<file path="config.mk">
export PLATFORM = asap7
export DESIGN_NAME = rom_port_arbiter_flat
export DESIGN_NICKNAME = d
export VERILOG_FILES = /design/src/rtl/rom_port_arbiter_if.sv /design/src/rtl/rom_port_arbiter.sv /design/src/flat_wrapper.sv
export SDC_FILE = /design/constraint.sdc
export NUM_CORES = 1
export LEC_CHECK = 0
export BUFFER_PORTS_ARGS = -buffer_cell BUFx2_ASAP7_75t_R
export CORE_ASPECT_RATIO = 1.1
export CORE_MARGIN = 2
export CORE_UTILIZATION = 57
export CORNER = WC
export CTS_BUF_LIST = BUFx8_ASAP7_75t_R BUFx16f_ASAP7_75t_R
export CTS_CLUSTER_DIAMETER = 5
export DETAILED_ROUTE_END_ITERATION = 6
export PLACE_DENSITY_LB_ADDON = 0.2
export REMOVE_ABC_BUFFERS = 1
export SYNTH_ARGS = -nofsm -noshare
export SYNTH_HDL_FRONTEND = slang
export SYNTH_SLANG_ARGS = --single-unit
export TNS_END_PERCENT = 50
</file>
<file path="constraint.sdc">
# times in ps, capacitances in fF
create_clock -name CLK -period 815 [get_ports CLK]
set_input_delay 40.75 -clock CLK [delete_from_list [all_inputs] [get_ports CLK]]
set_output_delay 40.75 -clock CLK [all_outputs]
set_load 2 [all_outputs]
</file>
<file path="src/rtl/rom_port_arbiter_if.sv">
// rom_port_arbiter_if: request/grant/response bundle between the two ROM requesters, the arbiter and the ROM.
interface rom_port_arbiter_if #(
  parameter int TAM_POSICIONES = 1024,
  parameter int TAM_PALABRA    = 32
);
  localparam int AW = $clog2(TAM_POSICIONES);
  logic                   IF_REQ;
  logic [AW-1:0]          IF_ADDR;
  logic                   IF_GNT;
  logic                   IF_ACK;
  logic [TAM_PALABRA-1:0] IF_RDATA;
  logic                   DBG_REQ;
  logic [AW-1:0]          DBG_ADDR;
  logic                   DBG_GNT;
  logic                   DBG_ACK;
  logic [TAM_PALABRA-1:0] DBG_RDATA;
  logic [AW-1:0]          ROM_ADDR;
  logic                   ROM_READ_EN;
  logic [TAM_PALABRA-1:0] ROM_DATA;
  logic [15:0]            CONFLICT_CNT;
  modport master (
    output IF_REQ, IF_ADDR, DBG_REQ, DBG_ADDR, ROM_DATA,
    input  IF_GNT, IF_ACK, IF_RDATA, DBG_GNT, DBG_ACK, DBG_RDATA, ROM_ADDR, ROM_READ_EN, CONFLICT_CNT
  );
  modport slave (
    input  IF_REQ, IF_ADDR, DBG_REQ, DBG_ADDR, ROM_DATA,
    output IF_GNT, IF_ACK, IF_RDATA, DBG_GNT, DBG_ACK, DBG_RDATA, ROM_ADDR, ROM_READ_EN, CONFLICT_CNT
  );
endinterface

</file>
<file path="src/rtl/rom_port_arbiter.sv">
// rom_port_arbiter: shares the asynchronous ROM read port between IF (fixed priority) and DBG (starvation-guarded).
module rom_port_arbiter #(
  parameter int TAM_POSICIONES = 1024,
  parameter int TAM_PALABRA    = 32,
  parameter int MAX_WAIT       = 4
) (
  input logic CLK,
  input logic RST,
  rom_port_arbiter_if.slave bus
);
  localparam int WW = $clog2(MAX_WAIT + 1);
  logic [WW-1:0] wait_cnt, wait_nxt;
  logic dbg_prio, if_gnt, dbg_gnt;
  always_ff @(posedge CLK or posedge RST)
    if (RST) wait_cnt <= '0;
    else wait_cnt <= wait_nxt;
  always_comb begin
    wait_nxt = '0;
    if (bus.DBG_REQ && !dbg_gnt) wait_nxt = dbg_prio ? wait_cnt : wait_cnt + WW'(1);
  end
  always_comb begin
    dbg_prio = wait_cnt == WW'(MAX_WAIT);
    dbg_gnt  = bus.DBG_REQ && (dbg_prio || !bus.IF_REQ);
    if_gnt   = bus.IF_REQ && !dbg_gnt;
  end
  assign bus.IF_GNT      = if_gnt;
  assign bus.DBG_GNT     = dbg_gnt;
  assign bus.ROM_READ_EN = if_gnt | dbg_gnt;
  assign bus.ROM_ADDR    = if_gnt ? bus.IF_ADDR : dbg_gnt ? bus.DBG_ADDR : '0;
  // the ROM answers in the grant cycle, so the word is captured on the consuming edge
  always_ff @(posedge CLK or posedge RST)
    if (RST) begin
      bus.IF_ACK       <= 1'b0;
      bus.DBG_ACK      <= 1'b0;
      bus.IF_RDATA     <= '0;
      bus.DBG_RDATA    <= '0;
      bus.CONFLICT_CNT <= '0;
    end else begin
      bus.IF_ACK  <= if_gnt;
      bus.DBG_ACK <= dbg_gnt;
      if (if_gnt) bus.IF_RDATA <= bus.ROM_DATA;
      if (dbg_gnt) bus.DBG_RDATA <= bus.ROM_DATA;
      if (bus.IF_REQ && bus.DBG_REQ && !(&bus.CONFLICT_CNT)) bus.CONFLICT_CNT <= bus.CONFLICT_CNT + 16'd1;
    end
endmodule

</file>
<file path="src/flat_wrapper.sv">
// flat-port wrapper written by rule: the top's interface ports become plain ports
module rom_port_arbiter_flat 
#(
  parameter int TAM_POSICIONES = 1024,
  parameter int TAM_PALABRA    = 32,
  parameter int MAX_WAIT       = 4
)
  (CLK, RST, bus_IF_REQ, bus_IF_ADDR, bus_DBG_REQ, bus_DBG_ADDR, bus_ROM_DATA, bus_IF_GNT, bus_IF_ACK, bus_IF_RDATA, bus_DBG_GNT, bus_DBG_ACK, bus_DBG_RDATA, bus_ROM_ADDR, bus_ROM_READ_EN, bus_CONFLICT_CNT);
  rom_port_arbiter_if #(.TAM_POSICIONES(TAM_POSICIONES), .TAM_PALABRA(TAM_PALABRA)) bus_i ();
  input logic CLK;
  input logic RST;
  input wire logic [$bits(bus_i.IF_REQ)-1:0] bus_IF_REQ;
  input wire logic [$bits(bus_i.IF_ADDR)-1:0] bus_IF_ADDR;
  input wire logic [$bits(bus_i.DBG_REQ)-1:0] bus_DBG_REQ;
  input wire logic [$bits(bus_i.DBG_ADDR)-1:0] bus_DBG_ADDR;
  input wire logic [$bits(bus_i.ROM_DATA)-1:0] bus_ROM_DATA;
  output wire logic [$bits(bus_i.IF_GNT)-1:0] bus_IF_GNT;
  output wire logic [$bits(bus_i.IF_ACK)-1:0] bus_IF_ACK;
  output wire logic [$bits(bus_i.IF_RDATA)-1:0] bus_IF_RDATA;
  output wire logic [$bits(bus_i.DBG_GNT)-1:0] bus_DBG_GNT;
  output wire logic [$bits(bus_i.DBG_ACK)-1:0] bus_DBG_ACK;
  output wire logic [$bits(bus_i.DBG_RDATA)-1:0] bus_DBG_RDATA;
  output wire logic [$bits(bus_i.ROM_ADDR)-1:0] bus_ROM_ADDR;
  output wire logic [$bits(bus_i.ROM_READ_EN)-1:0] bus_ROM_READ_EN;
  output wire logic [$bits(bus_i.CONFLICT_CNT)-1:0] bus_CONFLICT_CNT;
  assign bus_i.IF_REQ = bus_IF_REQ;
  assign bus_i.IF_ADDR = bus_IF_ADDR;
  assign bus_i.DBG_REQ = bus_DBG_REQ;
  assign bus_i.DBG_ADDR = bus_DBG_ADDR;
  assign bus_i.ROM_DATA = bus_ROM_DATA;
  assign bus_IF_GNT = bus_i.IF_GNT;
  assign bus_IF_ACK = bus_i.IF_ACK;
  assign bus_IF_RDATA = bus_i.IF_RDATA;
  assign bus_DBG_GNT = bus_i.DBG_GNT;
  assign bus_DBG_ACK = bus_i.DBG_ACK;
  assign bus_DBG_RDATA = bus_i.DBG_RDATA;
  assign bus_ROM_ADDR = bus_i.ROM_ADDR;
  assign bus_ROM_READ_EN = bus_i.ROM_READ_EN;
  assign bus_CONFLICT_CNT = bus_i.CONFLICT_CNT;
  rom_port_arbiter #(.TAM_POSICIONES(TAM_POSICIONES), .TAM_PALABRA(TAM_PALABRA), .MAX_WAIT(MAX_WAIT)) u_core (.CLK(CLK), .RST(RST), .bus(bus_i));
endmodule
</file>
==> results.md, run 1 <==
- Worst path buffer plus inverter count: 3
- Yosys warnings: 1
- Dpl ws: 281 ps
- Final weighted congestion of routability-driven global placement: 0.572
- Diodes inserted: 0
- Starting utilization of the core area: 0.597
- Share of the cycle needed by the critical path after routing: 0.732
- WL final: 1570 microns
- Standard-cell row count: 39
- Worst voltage drop across the vdd grid: 1.88 mV
- Power density over cell area: 3380 nW/um^2
- Most common library cell in the layout ignoring fill and taps: BUFx2
- Clock insertion delay at the later pin of the skew report: 77 ps
- Number of buffers created by CTS: 9
- Element type at the critical path end: primary output
- Startpoint of the worst setup timing path: u_core.wait_cnt[2]$_DFF_PP0_
- Highest-count cells in the layout ignoring fill and taps: 188 x BUFx2, 123 x INVx1, 85 x DFFASRHQNx1, 85 x TIEHIx1, 44 x OA211x2
- Largest net degree at the start of global routing: 53
- Time the final worst path needs with I/O delays and setup: 597 ps
- Ordered cell list for the critical path: INVx1 -> AO31x2 -> AO21x2 -> INVx1 -> BUFx2
- Sequential fraction of the synthesis area: 0.518
- Count of clock tree sinks: 85
- Critical Path AT: 556 ps
- Gate power share: 0.330
- Count of routing violations after the opening detailed-route iteration: 164
- Clock tree from TritonCTS: done
- Placeable Area: 104 sq um
- Cell depth of the worst flop-to-flop path: 5
- Critical path fanouts, max: 34
- Most Frequent Cell on Critical Path: INVx1
- Gate Count Post-Synth: 445
- Mapped Area: 62.2 sq um
- Final WS setup: 218 ps
- Placed wire-length estimate: 1170 microns
- Final count of negative-setup-slack endpoints: 0
- Via density per instance: 6.35
- RSZ-0062 raised after global routing: false
- Post-route DRC: 0
- Number of nets with antenna violations after routing: 0
- Crit path depth: 5
- Average cell area after synthesis: 0.140 sq um
- Worst setup path category: reg2out
- Status: complete, no violations
- Start of the worst register-to-register path: u_core.wait_cnt[2]$_DFF_PP0_
- Clock Tree Buf Depth: 2
- Critical Path Max Stage Delay: 129 ps
- Total negative slack for setup checks: 0 ps
- Transition time of the tightest slew-check pin: 238 ps
- Number of hold violations in the final report: 0
- Global-route total usage across every layer: 0.0908
- Setup repair bufs after CTS: 0
- I/O pin count: 151
- Crit path launch type: register
- M4 wirelength from detailed routing: 268 microns
- P_sw: 92.6 uW
- Worst slew margin relative to its limit: 0.255
- Sequential Power Share: 0.434
- Worst endpoint required time: 774 ps
- Clk pwr share: 0.236
- Global-route wire length before repair: 2450 microns
- Worst r2r dst: u_core.bus.IF_RDATA[14]$_DFFE_PP0P_
- Max Slew Vio Count: 0
- Vias post-DR: 4941
- Clk slew on worst S/H paths: 23 ps
- Filler cell count: 527
- Congestion Overflow GR: 0
- Static leakage: 725 nW
- Area of the die: 209 sq um
- Internal power summed over all cells: 183 uW
- Worst Skew: 4.55 ps
- Path type of the worst min-delay path: in2async
- Cell class contributing the biggest share of worst-path delay: compound AO/OA/AOI/OAI gates
- Buffers added on ports: 150
- Fraction of layout cells with a size suffix above 1: 0.414
- First drt pass iteration count: 4
- Post-route M2 wirelength: 454 microns
- Flop-to-flop setup slack: 276 ps
- H-Tree Level Count: 3
- Die outline height: 15.0 microns
- Upper clock frequency limit: 1.68 GHz
- Cell at the root of the clock tree: BUFx8
- MaxCap Viol Count: 0
- Vias in the first global route: 4629
- Flops & latches, synth: 85
- Number of gates given a new drive strength after cts: 0
- Net Sw Frac: 0.335
- DR WL M3: 757 microns
- Nets@finish: 753
- Netlist cell types: 27
- Cell with the biggest individual delay on the critical path: AO21x2
- Post-DR wirelength/cell: 2.01 microns
- Die span in x: 14.0 microns
- Layout-stage area growth over the synthesis result: 31.2%
- Worst setup path endpoint: bus_IF_GNT
[repair_timing]
item | in CTS | in global routing
setup endpoints to repair | 0 | 0
hold buffers | 26 | 6
hold endpoints to repair | 26 | 6
[power by group through the flow]
| stage | Combinational (mW) | Clock (mW) | Sequential [mW] |
|---|---|---|---|
| final | 0.0910 | 0.0652 | 0.120 |
| after detailed placement | 0.0895 | 0 | 0.122 |
| after floorplan | 0.0582 | 0 | 0.120 |
| after global placement | 0.0879 | 0 | 0.121 |
| after CTS | 0.0914 | 0.0651 | 0.120 |
| after global routing | 0.0964 | 0.0685 | 0.121 |
[kinds of logic (layout without fill, tap and decap cells)]
group | Yosys count | count (layout) | share of synthesized area
AOI/OAI and AO/OA | 157 | 157 | 0.268
xor gates and xnor gates | 13 | 13 | 0.0359
buffers and inverters | 155 | 326 | 0.125
DFF | 85 | 85 | 0.518
other | 1 | 85 | 0.000704
and+or+nand+nor | 34 | 34 | 0.0523
[flip-flops by register name (all words and copies together), names as in the netlist]
name and flops:
u_core.bus.DBG_ACK 1, u_core.wait_cnt 3, u_core.bus.IF_ACK 1, u_core.bus.CONFLICT_CNT 16, u_core.bus.DBG_RDATA 32, u_core.bus.IF_RDATA 32
[worst reg2reg max path: stages (launching register included)]
cell,delay [ps]
DFFASRHQNx1,109
INVx1,33
AO31x2,116
AO21x2,130
BUFx2,113
AOI21x1,29
[synthesized netlist by cell type (all sizes together)]
library cell | number | area share
AND2 | 3 | 0.0042
AND3 | 4 | 0.0056
AND4 | 5 | 0.0082
AO21 | 44 | 0.062
AO31 | 1 | 0.0038
AOI21 | 35 | 0.066
BUF | 31 | 0.037
DFFASRHQN | 85 | 0.52
INV | 124 | 0.087
NAND2 | 3 | 0.0042
NOR2 | 6 | 0.0084
NOR3 | 1 | 0.0026
OA21 | 32 | 0.053
OA211 | 44 | 0.083
OAI21 | 1 | 0.0019
OR2 | 1 | 0.0014
OR3 | 5 | 0.0073
OR4 | 5 | 0.0084
OR5 | 1 | 0.0019
TIEHI | 1 | 0.00070
XNOR2 | 11 | 0.031
XOR2 | 2 | 0.0052
[through the flow]
step	cell area [sq um]	power, mW	utilization	std cells	hold WS, ps
3_5_place_dp	77.3	0.211	0.742	732	83.5
3_3_place_gp	77.3	0.209	0.742	732	83.3
4_1_cts	81.1	0.276	0.780	772	0.0838
2_1_floorplan	63.5	0.178	-	498	55.6
6_report	81.6	0.276	0.784	778	0.0668
5_1_grt	81.6	0.286	0.784	778	3.93
[per-layer routing]
metal  track usage  vias up  share of wire
M1               -     1816              -
M2           0.175     2571           0.29
M3           0.179      460           0.48
M4          0.0587       94           0.17
M5          0.0360        0          0.056
M6               0        0              0
M7               0        -              0
[layout make-up]
class / instances / area [sq um] / area share
inverters: 124 / 5.50 / 0.0674
multi-input cells: 204 / 22.2 / 0.272
tie cells: 85 / 3.72 / 0.0456
well taps: 78 / 2.27 / 0.0279
repair buffers: 188 / 13.7 / 0.168
flip-flops and latches: 85 / 32.2 / 0.395
clock buffers: 10 / 1.75 / 0.0215
clock inverters: 4 / 0.219 / 0.00268
[how the worst min path moves through the flow]
| stage | from | end | slack [ps] | cells past startpoint |
|---|---|---|---|---|
| after detailed placement | bus_ROM_DATA[23] | u_core.bus.DBG_RDATA[23]$_DFFE_PP0P_ | 83 | 2 |
| after CTS | bus_ROM_DATA[1] | u_core.bus.DBG_RDATA[1]$_DFFE_PP0P_ | 0.08 | 2 |
| final | RST | u_core.bus.CONFLICT_CNT[12]$_DFFE_PP0P_ | 0.07 | 2 |
| after global routing | RST | u_core.bus.CONFLICT_CNT[12]$_DFFE_PP0P_ | 4 | 2 |
| after global placement | bus_ROM_DATA[13] | u_core.bus.DBG_RDATA[13]$_DFFE_PP0P_ | 83 | 2 |
| after floorplan | bus_ROM_DATA[0] | u_core.bus.DBG_RDATA[0]$_DFFE_PP0P_ | 56 | 1 |
Power figures use the tool's default switching activity.
==> run 2: changes to the inputs <==
Settings changed: CORE_UTILIZATION 57 to 48.
Clock period 815 ps to 520 ps, I/O delays scaled along.
==> run 2 against run 1 <==
Compared with the run above: sequential share of layout area is 0.38 points lower; largest power group unchanged; critical endpoint unchanged; combinational power up 56%; total power increased by 57%.
==> results.md, run 2 (synthesis gave the netlist of run 1 again) <==
- Status: complete, no violations
- Number of nets with antenna violations after routing: 0 (unchanged)
- Flop-to-flop setup slack: 81 ps (-195 ps)
- Fraction of layout cells with a size suffix above 1: 0.421 (+0.00639)
- First drt pass iteration count: 3 (-1)
- Die span in x: 14.9 microns (+6.4%)
- Startpoint of the worst setup timing path: u_core.wait_cnt[2]$_DFF_PP0_
- Count of clock tree sinks: 85 (unchanged)
- Placeable Area: 125 sq um (+20%)
- Buffers added on ports: 150 (unchanged)
- Worst endpoint required time: 494 ps (-280 ps)
- Via density per instance: 6.14 (-3.3%)
- Vias in the first global route: 4661 (+0.69%)
- Worst r2r dst: u_core.bus.CONFLICT_CNT[3]$_DFFE_PP0P_
- Worst Skew: 4.65 ps (+0.105 ps)
- Critical path fanouts, max: 15 (-56%)
- Post-route cell area: 82.4 sq um (+0.98%)
- Nets@finish: 757 (+0.53%)
- Static leakage: 735 nW (+1.4%)
- Post-DR wirelength/cell: 1.99 microns (-1.2%)
- Clock insertion delay at the later pin of the skew report: 77 ps (about the same)
- Highest-count cells in the layout ignoring fill and taps: 190 x BUFx2, 123 x INVx1, 85 x DFFASRHQNx1, 85 x TIEHIx1, 44 x OA211x2
- Highest metal used: M5
- Element type at the critical path end: primary output
- RSZ-0062 raised after global routing: false
- Area post-placement: 77.8 sq um (+0.74%)
- Final count of negative-setup-slack endpoints: 0 (unchanged)
- Max Slew Vio Count: 0 (unchanged)
- Start of the worst register-to-register path: u_core.bus.CONFLICT_CNT[1]$_DFFE_PP0P_
- H-Tree Level Count: 3 (unchanged)
- Transition time of the tightest slew-check pin: 213 ps (-25.4 ps)
- Hold-critical path depth: 3
- Global-route wire length before repair: 2460 microns (+0.49%)
- Startpoint of the worst hold path: bus_ROM_DATA[27]
- Count of routing violations after the opening detailed-route iteration: 196 (+20%)
- Starting utilization of the core area: 0.498 (-0.0991)
- Global-route total usage across every layer: 0.0807 (-0.0101)
- Critical Path AT: 472 ps (-84 ps)
- Clk slew on worst S/H paths: 26 ps (+2 ps)
- Placed wire-length estimate: 1190 microns (+1.7%)
- Share of the cycle needed by the critical path after routing: 0.958
- Layout-stage area growth over the synthesis result: 32.5%
- Clock Tree Buf Depth: 2 (unchanged)
- Vias post-DR: 4863 (-1.6%)
- Filler cell count: 677 (+28%)
- Power density over cell area: 5270 nW/um^2 (+56%)
- Final WS setup: 22.0 ps (-196 ps)
- Hold Path End: u_core.bus.DBG_RDATA[27]$_DFFE_PP0P_
- Number of buffers created by CTS: 9 (unchanged)
- Worst setup path category: reg2out
- Standard-cell row count: 43 (+10%)
- Area taken by multi-input logic gates: 22.2 sq um (about the same)
- Clock tree from TritonCTS: done
- Diodes inserted: 0 (unchanged)
- Die outline height: 15.9 microns (+6.6%)
- Upper clock frequency limit: 2.01 GHz
- Post-route M2 wirelength: 521 microns (+15%)
- MaxCap Viol Count: 0 (unchanged)
- Cell depth of the worst flop-to-flop path: 4 (-1)
- I/O pin count: 151 (unchanged)
- Time the final worst path needs with I/O delays and setup: 498 ps
- DR WL M3: 728 microns (-3.8%)
- M4 wirelength from detailed routing: 252 microns (-6.0%)
- Setup repair bufs after CTS: 0 (unchanged)
- Dpl ws: 64.1 ps (-217 ps)
- Worst voltage drop across the vdd grid: 3.29 mV (+75%)
- Path type of the worst min-delay path: in2reg
- Congestion Overflow GR: 0 (unchanged)
- Most common library cell in the layout ignoring fill and taps: BUFx2
- Crit path launch type: register
- Number of hold violations in the final report: 0 (unchanged)
- Final weighted congestion of routability-driven global placement: 0.560 (-2.0%)
- Area of the die: 237 sq um (+13%)
- Largest registers ranked by flip-flop count: u_core.bus.DBG_RDATA (32), u_core.bus.IF_RDATA (32), u_core.bus.CONFLICT_CNT (16)
- Area used by sequential logic in the layout: 32.2 sq um (unchanged)
- Post-route DRC: 0 (unchanged)
- Cell at the root of the clock tree: BUFx8
- Final hold slack: 9.83 ps (+9.76 ps)
- WL final: 1580 microns (+0.57%)
- Largest net degree at the start of global routing: 55 (+3.8%)
- Worst slew margin relative to its limit: 0.335 (+0.0795)
## run 2: cell count changes in the layout (fill, tap and decap cells not counted), sizes merged
cell / previous run / this run
BUF: 198 / 202
INV: 128 / 130
## run 2: cell type report
cell class | count | area share
clock inverters | 6 | 0.00443
tie cells | 85 | 0.0451
inverters | 124 | 0.0667
clock buffers | 10 | 0.0212
multi-input cells | 204 | 0.269
repair buffers | 192 | 0.171
well taps | 86 | 0.0304
flip-flops and latches | 85 | 0.391
## run 2: critical path: stages, from the launching register on
cell and delay [ps]:
DFFASRHQNx1 108, INVx1 33, AO31x2 71, AO21x2 99, INVx1 38, BUFx2 43
## run 2: where the power goes
| part | internal, mW | switching (mW) |
|---|---|---|
| combinational | 0.0676 | 0.0741 |
| sequential | 0.166 | 0.0206 |
| clock | 0.0538 | 0.0512 |
## run 2: what timing repair did
item | in CTS | in global routing
hold buffers | 33 | 0
endpoints found under the setup margin | 1 | 0
resized for setup | 1 | 0
endpoints found under the hold margin | 40 | 0
## run 2: routing by layer
| metal | vias up | global-route usage |
|---|---|---|
| M1 | 1830 | - |
| M2 | 2583 | 0.157 |
| M3 | 372 | 0.157 |
| M4 | 78 | 0.0589 |
| M5 | 0 | 0.0237 |
| M6 | 0 | 0 |
| M7 | - | 0 |
## run 2: worst max-delay path by stage
stage / to / slack, ps / cells past startpoint
after floorplan: u_core.bus.IF_ACK$_DFF_PP0_ / -51 / 4
after global placement: u_core.bus.IF_RDATA[18]$_DFFE_PP0P_ / 73 / 5
after detailed placement: u_core.bus.IF_RDATA[24]$_DFFE_PP0P_ / 64 / 5
after CTS: bus_IF_GNT / 21 / 5
after global routing: bus_IF_GNT / 1 / 5
final: bus_IF_GNT / 22 / 5
## run 2: stage by stage
stage / TNS [ps] / power, mW / utilization / instances
after floorplan: -596 / 0.279 / - / 498
after global placement: 0 / 0.328 / 0.624 / 743
after detailed placement: 0 / 0.331 / 0.624 / 743
after CTS: 0 / 0.438 / 0.660 / 792
after global routing: 0 / 0.453 / 0.660 / 792
final: 0 / 0.434 / 0.660 / 792
==> run 3: changes to the inputs <==
Settings changed: REMOVE_ABC_BUFFERS 1 to not set.
==> run 3 against run 2 <==
Compared with the run above: setup slack improved by 7.9 ps; fmax is 1.6% higher; cell count is 0.13% lower; register-to-register slack got worse by 20 ps; sequential power about the same; count of clock-buffer cells in the layout grew 1; critical endpoint is now bus_ROM_ADDR[9]; largest power group unchanged.
==> results.md, run 3 (synthesis gave the netlist of run 1 again) <==
- Largest registers ranked by flip-flop count: u_core.bus.DBG_RDATA (32), u_core.bus.IF_RDATA (32), u_core.bus.CONFLICT_CNT (16)
- M4 wirelength from detailed routing: 230 microns (-8.7%)
- Number of nets with antenna violations after routing: 0 (unchanged)
- Element type at the critical path end: primary output
- Path type of the worst min-delay path: in2async
- RSZ-0062 raised after global routing: false
- Count of clock tree sinks: 85 (unchanged)
- First drt pass iteration count: 3 (unchanged)
- Global-route wire length before repair: 2470 microns (+0.28%)
- Total negative slack for setup checks: 0 ps (unchanged)
- Clock tree from TritonCTS: done
- Static leakage: 735 nW (about the same)
- Congestion Overflow GR: 0 (unchanged)
- Area of the die: 237 sq um (unchanged)
- H-Tree Level Count: 3 (unchanged)
- Worst voltage drop across the vdd grid: 2.87 mV (-13%)
- I/O pin count: 151 (unchanged)
- Number of buffers created by CTS: 9 (unchanged)
- Die outline height: 15.9 microns (unchanged)
- Power density over cell area: 5310 nW/um^2 (+0.70%)
- MaxCap Viol Count: 0 (unchanged)
- Nets@finish: 756 (-0.13%)
- Upper clock frequency limit: 2.04 GHz (+1.6%)
- Clk slew on worst S/H paths: 25 ps (about the same)
- Number of hold violations in the final report: 0 (unchanged)
- Share of the cycle needed by the critical path after routing: 0.943 (-0.0153)
- Fraction of layout cells with a size suffix above 1: 0.424 (+0.00343)
- Filler cell count: 676 (-0.15%)
- Critical Path AT: 464 ps (-8 ps)
- Status: complete, no violations
- Layout-stage area growth over the synthesis result: 32.4% (about the same)
- Time the final worst path needs with I/O delays and setup: 490 ps (-7.94 ps)
- Setup repair bufs after CTS: 0 (unchanged)
- Vias in the first global route: 4680 (+0.41%)
- Placeable Area: 125 sq um (unchanged)
- Global-route total usage across every layer: 0.0800 (-0.000695)
- Die span in x: 14.9 microns (unchanged)
- Finished Core Util: 0.660 (about the same)
- Worst setup path category: reg2out
- Crit path launch type: register
- Max Slew Vio Count: 0 (unchanged)
- Worst Skew: 4.78 ps (+0.132 ps)
- Vias post-DR: 4984 (+2.5%)
- Post-route DRC: 0 (unchanged)
- Via density per instance: 6.30 (+2.6%)
- Clock insertion delay at the later pin of the skew report: 77 ps (about the same)
- Clock Tree Buf Depth: 2 (unchanged)
- Largest net degree at the start of global routing: 70 (+27%)
- Post-DR wirelength/cell: 1.99 microns (-0.19%)
- Starting utilization of the core area: 0.498 (unchanged)
- Transition time of the tightest slew-check pin: 253 ps (+40.2 ps)
- WL final: 1570 microns (-0.32%)
- Final count of negative-setup-slack endpoints: 0 (unchanged)
- Highest-count cells in the layout ignoring fill and taps: 188 x BUFx2, 120 x INVx1, 85 x DFFASRHQNx1, 85 x TIEHIx1, 44 x OA211x2
- Final weighted congestion of routability-driven global placement: 0.552 (-1.5%)
- Post-route total power: 437 uW (+0.66%)
- Most common library cell in the layout ignoring fill and taps: BUFx2
- Final Non-Filler Cells: 791 (-0.13%)
- Worst endpoint required time: 494 ps (about the same)
- Buffers added on ports: 150 (unchanged)
- Critical path fanouts, max: 20 (+5)
- Standard-cell row count: 43 (unchanged)
- Worst slew margin relative to its limit: 0.209 (-0.126)
- DR WL M3: 729 microns (+0.14%)
- Post-route M2 wirelength: 534 microns (+2.5%)
- Placed wire-length estimate: 1170 microns (-1.7%)
- Count of routing violations after the opening detailed-route iteration: 101 (-48%)
- Cell at the root of the clock tree: BUFx8
- Final hold slack: 2.13 ps (-7.70 ps)
- Placed cell count: 743 (unchanged)
- Diodes inserted: 0 (unchanged)
- Flop-to-flop setup slack: 61 ps (-20 ps)
-- run 3: power by group --
part | switching, mW | internal, mW
Sequential | 0.0211 | 0.166
Clock | 0.0501 | 0.0579
Combinational | 0.0735 | 0.0675
Total | 0.145 | 0.292
-- run 3: what timing repair did --
action,CTS,global route
setup endpoints to repair,0,10
gates resized for setup,0,2
endpoints found under the hold margin,32,0
hold buffers,32,0
-- run 3: final timing paths --
kind	endpoint	startpoint	depth (start not counted)
min reg2reg	u_core.bus.IF_RDATA[20]$_DFFE_PP0P_	u_core.bus.IF_RDATA[20]$_DFFE_PP0P_	1
max reg2reg	u_core.bus.DBG_RDATA[31]$_DFFE_PP0P_	u_core.wait_cnt[2]$_DFF_PP0_	5
max in group asynchronous	u_core.bus.IF_RDATA[12]$_DFFE_PP0P_	RST	3
min in group CLK	u_core.bus.DBG_RDATA[0]$_DFFE_PP0P_	bus_ROM_DATA[0]	3
max	bus_ROM_ADDR[9]	u_core.wait_cnt[0]$_DFF_PP0_	5
min	u_core.bus.DBG_RDATA[6]$_DFFE_PP0P_	RST	2
-- run 3: critical path, stage by stage, from the launching register on --
cell,delay [ps]
DFFASRHQNx1,114
INVx1,32
OR3x2,96
OA211x2,70
AO21x1,37
BUFx2,35
-- run 3: layout make-up --
| class | count | area [sq um] | share of cell area |
|---|---|---|---|
| repair buffers | 191 | 14.0 | 0.170 |
| well taps | 86 | 2.51 | 0.0305 |
| clock inverters | 5 | 0.292 | 0.00354 |
| multi-input cells | 204 | 22.2 | 0.270 |
| inverters | 124 | 5.51 | 0.0669 |
| clock buffers | 11 | 1.92 | 0.0234 |
| tie cells | 85 | 3.72 | 0.0452 |
| flip-flops and latches | 85 | 32.2 | 0.391 |
-- run 3: through the flow --
step | instance area (sq um) | worst slack [ps]
floorplan | 65.8 | 99.8
global placement | 77.8 | 69.6
detailed placement | 77.8 | 55.5
CTS | 82.3 | 1.56
global route | 82.3 | 17.7
finish | 82.3 | 29.9
-- run 3: routing by layer --
layer  GRT usage  share of wire  vias up
M1             -              -     1825
M2         0.167           0.34     2695
M3         0.155           0.46      381
M4        0.0486           0.15       83
M5        0.0229          0.049        0
M6             0              0        0
M7             0              0        -
